[src/rtl/store_pkg.sv]
// -----------------------------------------------------------------------------
// store_pkg
// Shared definitions for the store narrowing path.
//   - SZ_*     : request size encodings carried on req_size
//   - state_t  : store sequencer states (IDLE / BEAT0 / BEAT1)
//   - MASK_*   : base byte-enable masks before lane shifting
// No ports; imported by store_lane_shifter and store_narrower.
// -----------------------------------------------------------------------------
package store_pkg;

    localparam logic [1:0] SZ_BYTE = 2'b00;
    localparam logic [1:0] SZ_HALF = 2'b01;
    localparam logic [1:0] SZ_WORD = 2'b10;
    localparam logic [1:0] SZ_RSVD = 2'b11;

    localparam logic [3:0] MASK_BYTE = 4'b0001;
    localparam logic [3:0] MASK_HALF = 4'b0011;
    localparam logic [3:0] MASK_WORD = 4'b1111;
    localparam logic [3:0] MASK_NONE = 4'b0000;

    typedef enum logic [1:0] {
        IDLE  = 2'd0,
        BEAT0 = 2'd1,
        BEAT1 = 2'd2
    } state_t;

endpackage

[src/rtl/store_lane_shifter.sv]
// -----------------------------------------------------------------------------
// store_lane_shifter
// Purely combinational lane placement for a store of 1/2/4 bytes at a byte
// offset within a word. The 8-bit enable and 64-bit data outputs span two
// consecutive words so a word-crossing access can be split into two beats.
// Ports:
//   size [1:0]  in  : SZ_BYTE / SZ_HALF / SZ_WORD / SZ_RSVD (reserved -> nothing)
//   off  [1:0]  in  : byte offset within the first word
//   data [31:0] in  : register value; bytes above the size are forced to zero
//   m8   [7:0]  out : byte enables over two words (low nibble = first word)
//   d64  [63:0] out : lane-positioned data over two words
// -----------------------------------------------------------------------------
module store_lane_shifter
    import store_pkg::*;
(
    input  logic [1:0]  size,
    input  logic [1:0]  off,
    input  logic [31:0] data,
    output logic [7:0]  m8,
    output logic [63:0] d64
);

    logic [3:0]  mask4;
    logic [31:0] data_m;

    always_comb begin
        mask4 = MASK_NONE;
        case (size)
            SZ_BYTE: mask4 = MASK_BYTE;
            SZ_HALF: mask4 = MASK_HALF;
            SZ_WORD: mask4 = MASK_WORD;
            SZ_RSVD: mask4 = MASK_NONE;
            default: mask4 = MASK_NONE;
        endcase
    end

    // The enable mask doubles as the data qualifier, so unused lanes are zero.
    generate
        for (genvar gi = 0; gi < 4; gi++) begin : g_lane_mask
            assign data_m[8*gi +: 8] = data[8*gi +: 8] & {8{mask4[gi]}};
        end
    endgenerate

    assign m8  = {4'b0000, mask4} << off;
    assign d64 = {32'b0, data_m} << {off, 3'b000};

endmodule

[src/rtl/store_narrower.sv]
// -----------------------------------------------------------------------------
// store_narrower
// Narrows a 32-bit register value to byte/half/word and issues one or two
// word-aligned write beats to data memory. A store whose bytes cross a word
// boundary is split into BEAT0 (low word) and BEAT1 (next word, address
// wrapping modulo 2^ADDR_W). All memory-side outputs are registered.
//
// Build option: STORE_MISALIGN_TRAP_EN
//   defined   -> misaligned half/word stores are rejected with an err pulse
//                and no beats; BEAT1 becomes unreachable.
//   undefined -> misaligned stores are split; err only for reserved size.
//
// Ports:
//   clk, reset            : clock (rising edge), synchronous active-high reset
//   req_valid/req_ready   : store request handshake (ready only in IDLE)
//   req_addr [ADDR_W-1:0] : byte address
//   req_data [31:0]       : register value
//   req_size [1:0]        : 00 byte, 01 half, 10 word, 11 reserved
//   mem_valid/mem_ready   : write beat handshake
//   mem_addr [ADDR_W-1:0] : word-aligned beat address
//   mem_wdata [31:0]      : lane-positioned write data, disabled lanes zero
//   mem_be [3:0]          : byte enables, bit i = lane i
//   err                   : one-cycle pulse for a rejected request
//   busy                  : high whenever not IDLE
// -----------------------------------------------------------------------------
module store_narrower
    import store_pkg::*;
#(
    parameter int ADDR_W = 32
) (
    input  logic              clk,
    input  logic              reset,
    input  logic              req_valid,
    output logic              req_ready,
    input  logic [ADDR_W-1:0] req_addr,
    input  logic [31:0]       req_data,
    input  logic [1:0]        req_size,
    output logic              mem_valid,
    input  logic              mem_ready,
    output logic [ADDR_W-1:0] mem_addr,
    output logic [31:0]       mem_wdata,
    output logic [3:0]        mem_be,
    output logic              err,
    output logic              busy
);

    state_t            state_q, state_d;
    logic              mem_valid_q, mem_valid_d;
    logic [ADDR_W-1:0] mem_addr_q, mem_addr_d;
    logic [31:0]       mem_wdata_q, mem_wdata_d;
    logic [3:0]        mem_be_q, mem_be_d;
    logic [3:0]        hi_be_q, hi_be_d;
    logic [31:0]       hi_data_q, hi_data_d;
    logic              err_q, err_d;

    logic [7:0]        m8;
    logic [63:0]       d64;
    logic              misalign;
    logic              reject;

    store_lane_shifter u_shifter (
        .size (req_size),
        .off  (req_addr[1:0]),
        .data (req_data),
        .m8   (m8),
        .d64  (d64)
    );

`ifdef STORE_MISALIGN_TRAP_EN
    assign misalign = ((req_size == SZ_HALF) && req_addr[0]) ||
                      ((req_size == SZ_WORD) && (req_addr[1:0] != 2'b00));
`else
    assign misalign = 1'b0;
`endif

    assign reject = (req_size == SZ_RSVD) || misalign;

    always_comb begin
        state_d     = state_q;
        mem_valid_d = mem_valid_q;
        mem_addr_d  = mem_addr_q;
        mem_wdata_d = mem_wdata_q;
        mem_be_d    = mem_be_q;
        hi_be_d     = hi_be_q;
        hi_data_d   = hi_data_q;
        err_d       = 1'b0;

        case (state_q)
            IDLE: begin
                if (req_valid) begin
                    if (reject) begin
                        err_d = 1'b1;
                    end else begin
                        state_d     = BEAT0;
                        mem_valid_d = 1'b1;
                        mem_addr_d  = {req_addr[ADDR_W-1:2], 2'b00};
                        mem_be_d    = m8[3:0];
                        mem_wdata_d = d64[31:0];
                        // Upper word is parked until BEAT0 completes.
                        hi_be_d     = m8[7:4];
                        hi_data_d   = d64[63:32];
                    end
                end
            end
            BEAT0: begin
                if (mem_ready) begin
                    if (hi_be_q != 4'b0000) begin
                        // Back-to-back second beat, no bubble on mem_valid.
                        state_d     = BEAT1;
                        mem_addr_d  = mem_addr_q + ADDR_W'(4);
                        mem_be_d    = hi_be_q;
                        mem_wdata_d = hi_data_q;
                    end else begin
                        state_d     = IDLE;
                        mem_valid_d = 1'b0;
                        mem_addr_d  = '0;
                        mem_be_d    = 4'b0000;
                        mem_wdata_d = 32'b0;
                    end
                end
            end
            BEAT1: begin
                if (mem_ready) begin
                    state_d     = IDLE;
                    mem_valid_d = 1'b0;
                    mem_addr_d  = '0;
                    mem_be_d    = 4'b0000;
                    mem_wdata_d = 32'b0;
                end
            end
            default: begin
                state_d     = IDLE;
                mem_valid_d = 1'b0;
            end
        endcase
    end

    always_ff @(posedge clk) begin
        if (reset) begin
            state_q     <= IDLE;
            mem_valid_q <= 1'b0;
            mem_addr_q  <= '0;
            mem_wdata_q <= 32'b0;
            mem_be_q    <= 4'b0000;
            hi_be_q     <= 4'b0000;
            hi_data_q   <= 32'b0;
            err_q       <= 1'b0;
        end else begin
            state_q     <= state_d;
            mem_valid_q <= mem_valid_d;
            mem_addr_q  <= mem_addr_d;
            mem_wdata_q <= mem_wdata_d;
            mem_be_q    <= mem_be_d;
            hi_be_q     <= hi_be_d;
            hi_data_q   <= hi_data_d;
            err_q       <= err_d;
        end
    end

    assign req_ready = (state_q == IDLE);
    assign busy      = (state_q != IDLE);
    assign mem_valid = mem_valid_q;
    assign mem_addr  = mem_addr_q;
    assign mem_wdata = mem_wdata_q;
    assign mem_be    = mem_be_q;
    assign err       = err_q;

endmodule

[config.mk]
export PLATFORM = asap7
export DESIGN_NAME = store_narrower
export DESIGN_NICKNAME = d
export VERILOG_FILES = /design/src/rtl/store_pkg.sv /design/src/rtl/store_lane_shifter.sv /design/src/rtl/store_narrower.sv
export SDC_FILE = /design/constraint.sdc
export NUM_CORES = 1
export LEC_CHECK = 0
export ABC_AREA = 1
export BUFFER_PORTS_ARGS = -buffer_cell BUFx4_ASAP7_75t_R
export CAP_MARGIN = 10
export CELL_PAD_IN_SITES_DETAIL_PLACEMENT = 0
export CELL_PAD_IN_SITES_GLOBAL_PLACEMENT = 1
export CORE_ASPECT_RATIO = 0.8
export CORE_MARGIN = 0.75
export CORE_UTILIZATION = 39
export CORNER = WC
export CTS_CLUSTER_SIZE = 20
export DETAILED_ROUTE_END_ITERATION = 12
export PLACE_DENSITY_LB_ADDON = 0.25
export SLEW_MARGIN = 15
export SYNTH_ARGS = -nofsm -noshare
export SYNTH_HDL_FRONTEND = slang
export SYNTH_SLANG_ARGS = --single-unit
[constraint.sdc]
# times in ps, capacitances in fF
create_clock -name clk -period 386 [get_ports clk]
set_input_delay 57.9 -clock clk [delete_from_list [all_inputs] [get_ports clk]]
set_output_delay 57.9 -clock clk [all_outputs]
set_load 10 [all_outputs]
After elaboration in Yosys (flattened, before gate mapping):

Index checks and enable logic that the tools add are counted.

* input port bits: 70
* register bits after elaboration: 108

* shifts and indexed selects: 2
* add/subtract/negate cells: 1
* reductions and logical operators: 10
* multiplexer cells: 31
* equality and inequality tests: 10
* bitwise operators: 7

Operator list (count)
* 32-bit two-way mux: 9
* 32-bit one-hot mux with 3 select lines: 2
* 32-bit by 5-bit << shifter with 64-bit output: 1
* 32-bit by 3-bit adder with 32-bit output (second input constant): 1
* 8-bit AND: 4
* 4-bit two-way mux: 5
* 4-bit one-hot mux with 4 select lines: 1
* 4-bit one-hot mux with 3 select lines: 1
* 2-bit two-way mux: 5
* 2-bit != test (second input constant): 5
* 5-bit AND reduction: 2
* 4-bit by 2-bit << shifter with 8-bit output: 1
* 2-bit == test (second input constant): 3
* 1-bit two-way mux: 6
* 2-bit one-hot mux with 3 select lines: 1
* 2-bit by 1-bit == test with 1-bit output (second input constant): 2
* 2-bit logical NOT: 2
* 4-bit AND reduction: 1
* 4-bit nonzero test: 1
* 1-bit inverter: 3
* 1-bit one-hot mux with 3 select lines: 1
* 3-bit AND reduction: 1
* 3-bit nonzero test: 1
* 3-bit OR reduction: 1
* 2-bit nonzero test: 1

Logic depth before layout (Yosys ltp):

Gate-level depths: netlist of run 1.

* word-level depth: 7
* gate-level depth with buffers: 10

Cells and area by module:

A second synthesis of run 1 with hierarchy kept.

* cell total of the unflattened synthesis: 1007
* area, all modules: 113.112 um^2

By module, submodules not included
* store_narrower: cells an instance 791, seq. area each 30.910 um^2, instances 1, area each 92.612 um^2
* store_lane_shifter: cells an instance 216, seq. area each 0.000 um^2, instances 1, area each 20.499 um^2

Worst setup path before layout of run 1:

OpenSTA, ideal clock, no wires.

* kind: flip-flop to flip-flop
* start: register state_q[1]
* end: register mem_addr_q[8] (netlist: mem_addr[8])
* setup time: 29.9 ps
* setup slack: -119.8 ps
* required time: 356.1 ps
* period minus slack after synthesis: 505.8 ps
* arrival time: 475.9 ps
* cell stages (with the launch flop): 10
* path buffers: 2
* cell sequence: DFFHQNx1 NAND2x2 INVx3 NAND2x2 AOI21x1 INVx2 BUFx4f BUFx3 AOI22x1 AOI21x1

* cells in the longest elaborated chain, start to end: 3

Ends and longest elaborated chain
* start, declared: RTL line store_narrower.sv:47 `state_t state_q, state_d;`
* start signal, assigned: RTL line store_narrower.sv:149 `state_q <= state_d;`
* 2-bit logical NOT *
* named net req_ready: RTL line store_narrower.sv:34 `output logic req_ready,`
* 2-bit != test (no line) / 3-bit nonzero test (equally long branches)
* 5-bit AND reduction (no line)
* end signal, assigned: RTL line store_narrower.sv:151 `mem_addr_q <= mem_addr_d;`
* end, declared: RTL line store_narrower.sv:49 `logic [ADDR_W-1:0] mem_addr_q, mem_addr_d;`

Mark *: on every way through the listed nets, which the timed path passes. The rest lies on a longest branch.
A chain may end at the register's enable or synchronous reset.

Final worst setup path of run 1:

* start: register state_q[0]
* end: register mem_addr_q[7] (netlist: mem_addr[7])

* cells in the longest elaborated chain, start to end: 3

Ends and longest elaborated chain
* 2-bit by 1-bit == test with 1-bit output (tied with other cells): RTL line store_narrower.sv:88 `case (state_q)`
* 2-bit != test (no line) / 3-bit nonzero test (equally long branches)
* 5-bit AND reduction (no line)

Several ways; a longest one is shown, not always the timed one.

==> run_results.csv, run 1 <==
group,metric,value,unit
run_status,status,"finished with violations",
run_status,violations,"setup timing",
floorplanning,initial_core_util,39.39,%
timing,fin_ws,-16.93,ps
cts,numCtsBuffers,9,
critical_path,crit_fanout,13,
timing,rsz0062_at_grt,"true",
yosys,synth_xor_xnor_area_share,0,%
floorplanning,die_x,18.86,um
yosys,seq_area_frac_synth,30.09,%
critical_path,path_cells,"NOR2x1, BUFx6f, AOI21x1, INVx4, BUFx12f, OR3x1, AOI21x1",
cts,cts.path.max_buffers,2,
yosys,synth_area_leader_cell,"DFFHQNx1",
timing,finalSetupViolCount,61,
timing,period_needed,402.9,ps
cells_and_area,design_area,128.2,um^2
yosys,synth-seq-cells,97,
cells_and_area,fin_cells,1199,
timing,final_max_slew_viol_count,0,
floorplanning,coreArea,238.7,um^2
yosys,synth_cells,814,
yosys,synth_fa_ha_area_share,0,%
floorplanning,ioPinCount,142,
routing,routed_wl,2492,um
floorplanning,fp.dieH,15.39,um
yosys,synth_area_per_cell,0.1155,um^2
cells_and_area,final_cell_mix,"BUFx4 (132), INVx1 (113), BUFx2 (106)",
timing,finClkSkew,8.452,ps
power_and_ir_drop,ir_drop,0.001745,V
timing,hold_viol,0,
cells_and_area,layout_commonest_cell,"BUFx4",
min_path,min_path_cells,3,
place,numPortBuffers,139,
critical_path,cp-start-kind,"flip-flop",
critical_path,crit_required,463,ps
routing,first_pass_iters,4,
cts,htreeDepth,3,
cells_and_area,drive_above_1_share,39.65,%
timing,finalSetupTns,-430.7,ps
routing,ant_nets,0,
timing,tightest_slew,152.8,ps
place,placed_cells,1131,
cts,clk_latency,102,ps
job,max-cap-violations,0,
place,hpwlAfterDp,1972,um
cts,cts_root_buffer,"BUFx4",
yosys,synth_cell_type_count,26,
place,gp_congestion,0.5870,
floorplanning,rows,51,
critical_path,r2r_end,"mem_addr[7]",
cells_and_area,area_growth,36.37,%
yosys,synth-compound-area-share,32.40,%
critical_path,rrSetupSlack,-17,ps
cts,cts_sinks,97,
cells_and_area,nFillCells,1360,
min_path,hp-start,"mem_ready",
critical_path,r2r_cells,7,
critical_path,crit_slowest_cell,"DFFHQNx1",
timing,slew_headroom,52.26,%
min_path,hold_end,"state_q[0]",
cells_and_area,nNetsFinal,1162,
yosys,synth_top_area_share,30.09,%
place,dpl_cell_area,118.7,um^2
global_route,grt-ovfl-total,0,
global_route,grtUsageTotal,10.53,%
routing,drc_errors,0,
yosys,yosys.area_share.simple,28.09,%
timing,fin_crit_sh,104.4,%
critical_path,crit_top_cell,"AOI21x1",
routing,vias,7919,
power_and_ir_drop,power.density_cell_area,5214,nW/um^2
critical_path,cp.arrival,480,ps
global_route,grt_max_degree,32,
floorplanning,dieArea,290.1,um^2
global_route,grt_pass1_wl,3788,um
routing,drt_iter0_markers,124,
critical_path,r2r_start,"state_q[0]",
timing,max_freq,2482,MHz
routing,viasPerCell,6.605,
place,dp_slack,-23.52,ps
critical_path,endpoint_kind,"flip-flop",
yosys,synthTopCellsByArea,"DFFHQNx1 (30%), AOI21x1 (10%), NOR2x1 (8.7%)",
cts,clk_pin_slew,49,ps
yosys,synth_warnings,1,
yosys,synth_comb_area_leader,"compound AO/OA/AOI/OAI gates",
global_route,first_global_vias,7261,
power_and_ir_drop,p_leak,1.776,uW
critical_path,crit_path_max_incr_delay,109,ps
critical_path,path_class,"reg -> reg",
cts,cts_tree,"built",
min_path,hold_class,"in -> reg",
yosys,syn-cell-area,94.01,um^2
cells_and_area,antenna_cells,0,
routing,avgRoutedWirePerCell,2.078,um
[state kept, by name, summed over array words and instances, names as in the netlist]
register / cells
mem_be: 4
mem_wdata: 32
hi_be_q: 3
err: 1
mem_valid: 1
hi_data_q: 24
mem_addr: 30
state_q: 2
[metrics by stage]
stage / hold slack (ps) / power [uW] / util [%]
detailed placement: 95.98 / 506.7 / 49.73
CTS: 6.973 / 666.1 / 52.91
global placement: 94.99 / 506.6 / 49.73
global route: 3.213 / 687.7 / 53.71
finish: 11.04 / 668.4 / 53.71
floorplan: 61.78 / 434.2 / -
[per-layer routing]
layer | GRT usage [%] | up-vias | share of wire, % | routed length (um)
M1 | - | 3206 | - | -
M2 | 27.67 | 4179 | 46 | 1150
M3 | 18.39 | 427 | 42 | 1035
M4 | 3.071 | 105 | 9.6 | 239
M5 | 2.155 | 2 | 2.6 | 65
M6 | 0 | 0 | 0.040 | 1
M7 | 0 | - | 0 | 0
[worst max-delay path by stage]
stage	startpoint	slack (ps)	endpoint	depth (start not counted)
6_report	state_q[0]	-17	mem_addr[7]	7
4_1_cts	state_q[1]	-18	req_ready	4
2_1_floorplan	state_q[1]	-91	mem_wdata[23]	9
5_1_grt	state_q[1]	-27	mem_addr[4]	9
3_3_place_gp	state_q[0]	-13	mem_addr[20]	10
3_5_place_dp	state_q[0]	-24	mem_addr[26]	10
[power breakdown]
part,internal (uW),switching [uW],leakage (uW),total [uW]
logic,106,148,1.48,255
clock network,53.5,97.5,0.0339,151
registers,253,8.17,0.257,262
[synthesized netlist by cell type]
cell type  instances
BUFx4f             3
AO32x1             1
NAND2x1           93
AOI21x1           82
NAND3x1           14
AND2x2            42
BUFx3              7
AOI22x1           33
OAI22x1           18
BUFx2             32
INVx3              1
TIELOx1            1
AND3x1            24
OA21x2            49
NOR3x1             2
NOR2x1            94
OA211x2            1
OR3x1             11
INVx2              2
INVx1            122
AND4x1             3
DFFHQNx1          97
NAND2x2            3
OAI21x1           41
AOI221x1           1
AO21x1            37
[area by class of cell]
type,count,area [um^2],area share [%]
Clock inverter,6,1.531,1.194
Sequential cell,97,28.29,22.06
Inverter,125,5.788,4.515
Timing Repair Buffer,308,31.13,24.28
Tie cell,2,0.08748,0.06824
Tap cell,102,2.974,2.320
Clock buffer,10,1.123,0.8757
Multi-Input combinational cell,549,57.28,44.68
[worst max-delay path: cells and delay by family, from the launching register on]
| family | cells | cell delay (ps) |
|---|---|---|
| AOI/OAI and AO/OA | 2 | 60 |
| buffers and inverters | 3 | 114 |
| and+or+nand+nor | 2 | 93 |
| DFF | 1 | 109 |
[kinds of logic (layout without fill, tap and decap cells)]
family                 count (synthesis)  in the layout
AOI/OAI and AO/OA                    263            263
buffers and inverters                167            449
DFF                                   97             97
other                                  1              2
and+or+nand+nor                      286            286
[repair_timing]
action	CTS	global route
gates resized for setup	47	40
setup buffers	8	11
hold endpoints to repair	32	0
setup endpoints to repair	99	107
pin swaps	10	17
cloned	1	0
hold buffers	32	0
No activity file was read; power rests on OpenSTA's default activity.
==> inputs of run 2 (changes only) <==
--- a/config.mk
+++ b/config.mk
@@ -5,13 +5,12 @@
 export SDC_FILE = /design/constraint.sdc
 export NUM_CORES = 1
 export LEC_CHECK = 0
-export ABC_AREA = 1
+export ABC_AREA = 0
 export BUFFER_PORTS_ARGS = -buffer_cell BUFx4_ASAP7_75t_R
 export CAP_MARGIN = 10
 export CELL_PAD_IN_SITES_DETAIL_PLACEMENT = 0
 export CELL_PAD_IN_SITES_GLOBAL_PLACEMENT = 1
 export CORE_ASPECT_RATIO = 0.8
-export CORE_MARGIN = 0.75
 export CORE_UTILIZATION = 39
 export CORNER = WC
 export CTS_CLUSTER_SIZE = 20
==> run_results.csv, run 2 <==
group,metric,value,unit
run_status,status,"finished with violations",
run_status,violations,"setup timing",
timing,period_needed,450.5,ps
critical_path,r2r_cells,6,
cells_and_area,largest_register_ffs,32,
yosys,seq_area_frac_synth,33.11,%
floorplanning,ioPinCount,142,
cts,cts_root_buffer,"BUFx4",
critical_path,r2r_end,"mem_addr[28]",
min_path,min_path_cells,3,
yosys,synth-async-reset-ratio,0,%
critical_path,path_cells,"OR5x2, BUFx3, OR4x1, OR4x1, OR3x1, AO32x1",
power_and_ir_drop,swShare,35.14,%
yosys,synth-seq-cells,97,
yosys,synth_most_common_cell,"INVx1",
critical_path,crit_fanout,3,
global_route,grt_pass1_wl,3717,um
power_and_ir_drop,power.switching,225.3,uW
timing,rsz0062_at_grt,"true",
floorplanning,die_x,18.55,um
critical_path,crit_top_cell,"OR4x1",
timing,fin_crit_sh,116.7,%
routing,routed_wl,2505,um
yosys,synth_cells,706,
cells_and_area,area_growth,33.71,%
job,max-cap-violations,0,
timing,fin_ws,-64.51,ps
cells_and_area,nNetsFinal,987,
place,dp_slack,-60.99,ps
cts,clk_pin_slew,47,ps
cells_and_area,antenna_cells,0,
routing,first_pass_iters,4,
routing,dr_wl_m4,348,um
yosys,synth_warnings,1,
yosys,syn-cell-area,85.42,um^2
cts,cts.path.max_buffers,2,
yosys,synth_cell_type_count,41,
cts,cts_tree,"built",
timing,final_max_slew_viol_count,0,
routing,vias,7837,
power_and_ir_drop,ir_drop,0.002880,V
global_route,grt-ovfl-total,0,
critical_path,crit_buf_inv,1,
yosys,synth_area_leader_cell,"DFFHQNx1",
timing,hold_viol,0,
cells_and_area,final_cell_mix,"BUFx4 (141), BUFx2 (104), INVx1 (101)",
critical_path,path_class,"reg -> reg",
cells_and_area,fin_cells,1018,
floorplanning,fp.dieH,15.24,um
min_path,hold_class,"in -> reg",
routing,drc_errors,0,
cells_and_area,design_area,114.2,um^2
power_and_ir_drop,power.density_cell_area,5613,nW/um^2
yosys,synth.top_cells.by_count,"INVx1 (107), DFFHQNx1 (97), BUFx2 (92)",
floorplanning,initial_core_util,40.02,%
critical_path,endpoint_kind,"flip-flop",
global_route,grt_max_degree,42,
power_and_ir_drop,clock_power_share,20.9,%
timing,slew_headroom,66.67,%
cells_and_area,final_util,53.51,%
routing,drt_iter0_markers,237,
critical_path,crit_slowest_cell,"OR5x2",
timing,max_freq,2220,MHz
yosys,synth_ff_type,"DFFHQNx1",
place,numPortBuffers,139,
min_path,hold_end,"state_q[0]",
timing,finClkSkew,8.252,ps
routing,wl_m2,990,um
cts,cts_sinks,97,
yosys,synthTopCellsByArea,"DFFHQNx1 (33%), BUFx2 (7.9%), OA211x2 (6.3%)",
floorplanning,dieArea,282.6,um^2
cts,htreeDepth,3,
place,hpwlAfterDp,1895,um
power_and_ir_drop,p_seq_share,40.8,%
global_route,first_global_vias,7114,
place,gp_congestion,0.5804,
power_and_ir_drop,pwr-share-comb,38.3,%
cts,clk_latency,101,ps
place,placed_cells,950,
cts,numCtsBuffers,9,
critical_path,critPathTopFamily,"simple AND/OR/NAND/NOR gates",
floorplanning,rows,48,
min_path,hp-start,"mem_ready",
routing,avgRoutedWirePerCell,2.461,um
routing,ant_nets,0,
critical_path,rrSetupSlack,-65,ps
cells_and_area,layout_commonest_cell,"BUFx4",
yosys,synth_top_area_share,33.11,%
timing,finalSetupViolCount,68,
routing,viasPerCell,7.698,
yosys,synth_area_per_cell,0.1210,um^2
floorplanning,coreArea,213.5,um^2
cells_and_area,drive_above_1_share,54.45,%
cells_and_area,nFillCells,1078,
power_and_ir_drop,p_int,414.2,uW
critical_path,r2r_start,"mem_addr[10]",
global_route,grtUsageTotal,10.50,%
timing,tightest_slew,106.6,ps
critical_path,crit_path_max_incr_delay,100,ps
critical_path,cp.arrival,550,ps
power_and_ir_drop,p_leak,1.651,uW
routing,dr_wl_m3,1077,um
power_and_ir_drop,power,641.2,uW
critical_path,crit_required,486,ps
critical_path,cp-start-kind,"flip-flop",
place,dpl_cell_area,105.1,um^2
run 2: power groups by stage:
stage / Clock, uW / Combinational [uW] / Sequential (uW)
after global routing: 141 / 253 / 263
after global placement: 0 / 213 / 272
final: 134 / 246 / 262
after detailed placement: 0 / 214 / 272
after CTS: 134 / 237 / 262
after floorplan: 0 / 162 / 272
run 2: metal layers:
metal / track usage, % / vias to the layer above / part of all wire [%]
M4: 4.169 / 100 / 14
M3: 18.23 / 682 / 43
M6: 0 / 0 / 0.040
M5: 2.766 / 2 / 3.5
M7: 0 / - / 0
M1: - / 2917 / -
M2: 26.38 / 4136 / 40
run 2: worst max path at each step:
stage / from / to / slack, ps / cells past startpoint
3_3_place_gp: mem_addr[9] / mem_addr[28] / -52 / 6
2_1_floorplan: mem_addr[10] / mem_addr[23] / -87 / 7
6_report: mem_addr[10] / mem_addr[28] / -65 / 6
5_1_grt: mem_addr[5] / mem_addr[28] / -73 / 6
3_5_place_dp: mem_addr[9] / mem_addr[28] / -61 / 6
4_1_cts: mem_addr[2] / mem_addr[28] / -62 / 6
run 2: layout make-up:
cell class                      count  area (um^2)  area share [%]
Inverter                          107        4.782           4.187
Multi-Input combinational cell    398        45.80           40.09
Sequential cell                    97        28.30           24.78
Clock buffer                       10        1.035          0.9063
Timing Repair Buffer              302        30.38           26.60
Clock inverter                      6        1.035          0.9063
Tap cell                           96        2.799           2.451
Tie cell                            2      0.08748         0.07659
run 2: what timing repair did:
action,in CTS,in global routing
setup buffers,16,12
gates cloned,6,1
hold endpoints to repair,24,0
setup endpoints to repair,93,86
gates resized for setup,57,32
pin swaps,39,25
hold buffers,22,0
run 2: worst reg2reg max path: cells and delay by family, from the launching register on:
family	cells	stage delay, ps
AOI/OAI and AO/OA	1	45
buffers and inverters	1	37
DFF	1	88
and+or+nand+nor	4	281
run 2: through the flow:
stage,setup TNS (ps),hold WS (ps)
after floorplan,-1661,63.24
after CTS,-1796,13.18
after global routing,-2941,10.01
after global placement,-1844,100.6
final,-2222,14.99
after detailed placement,-2317,100.5
run 2: cells by family (layout without fill, tap and decap cells):
kind of cell	after synthesis	in the layout	synth area share, %
xor+xnor	7	7	1.314
other cells	1	2	0.05120
compound gates	242	242	34.51
simple gates	149	149	16.42
buf+inv	210	425	14.59
flops	97	97	33.11
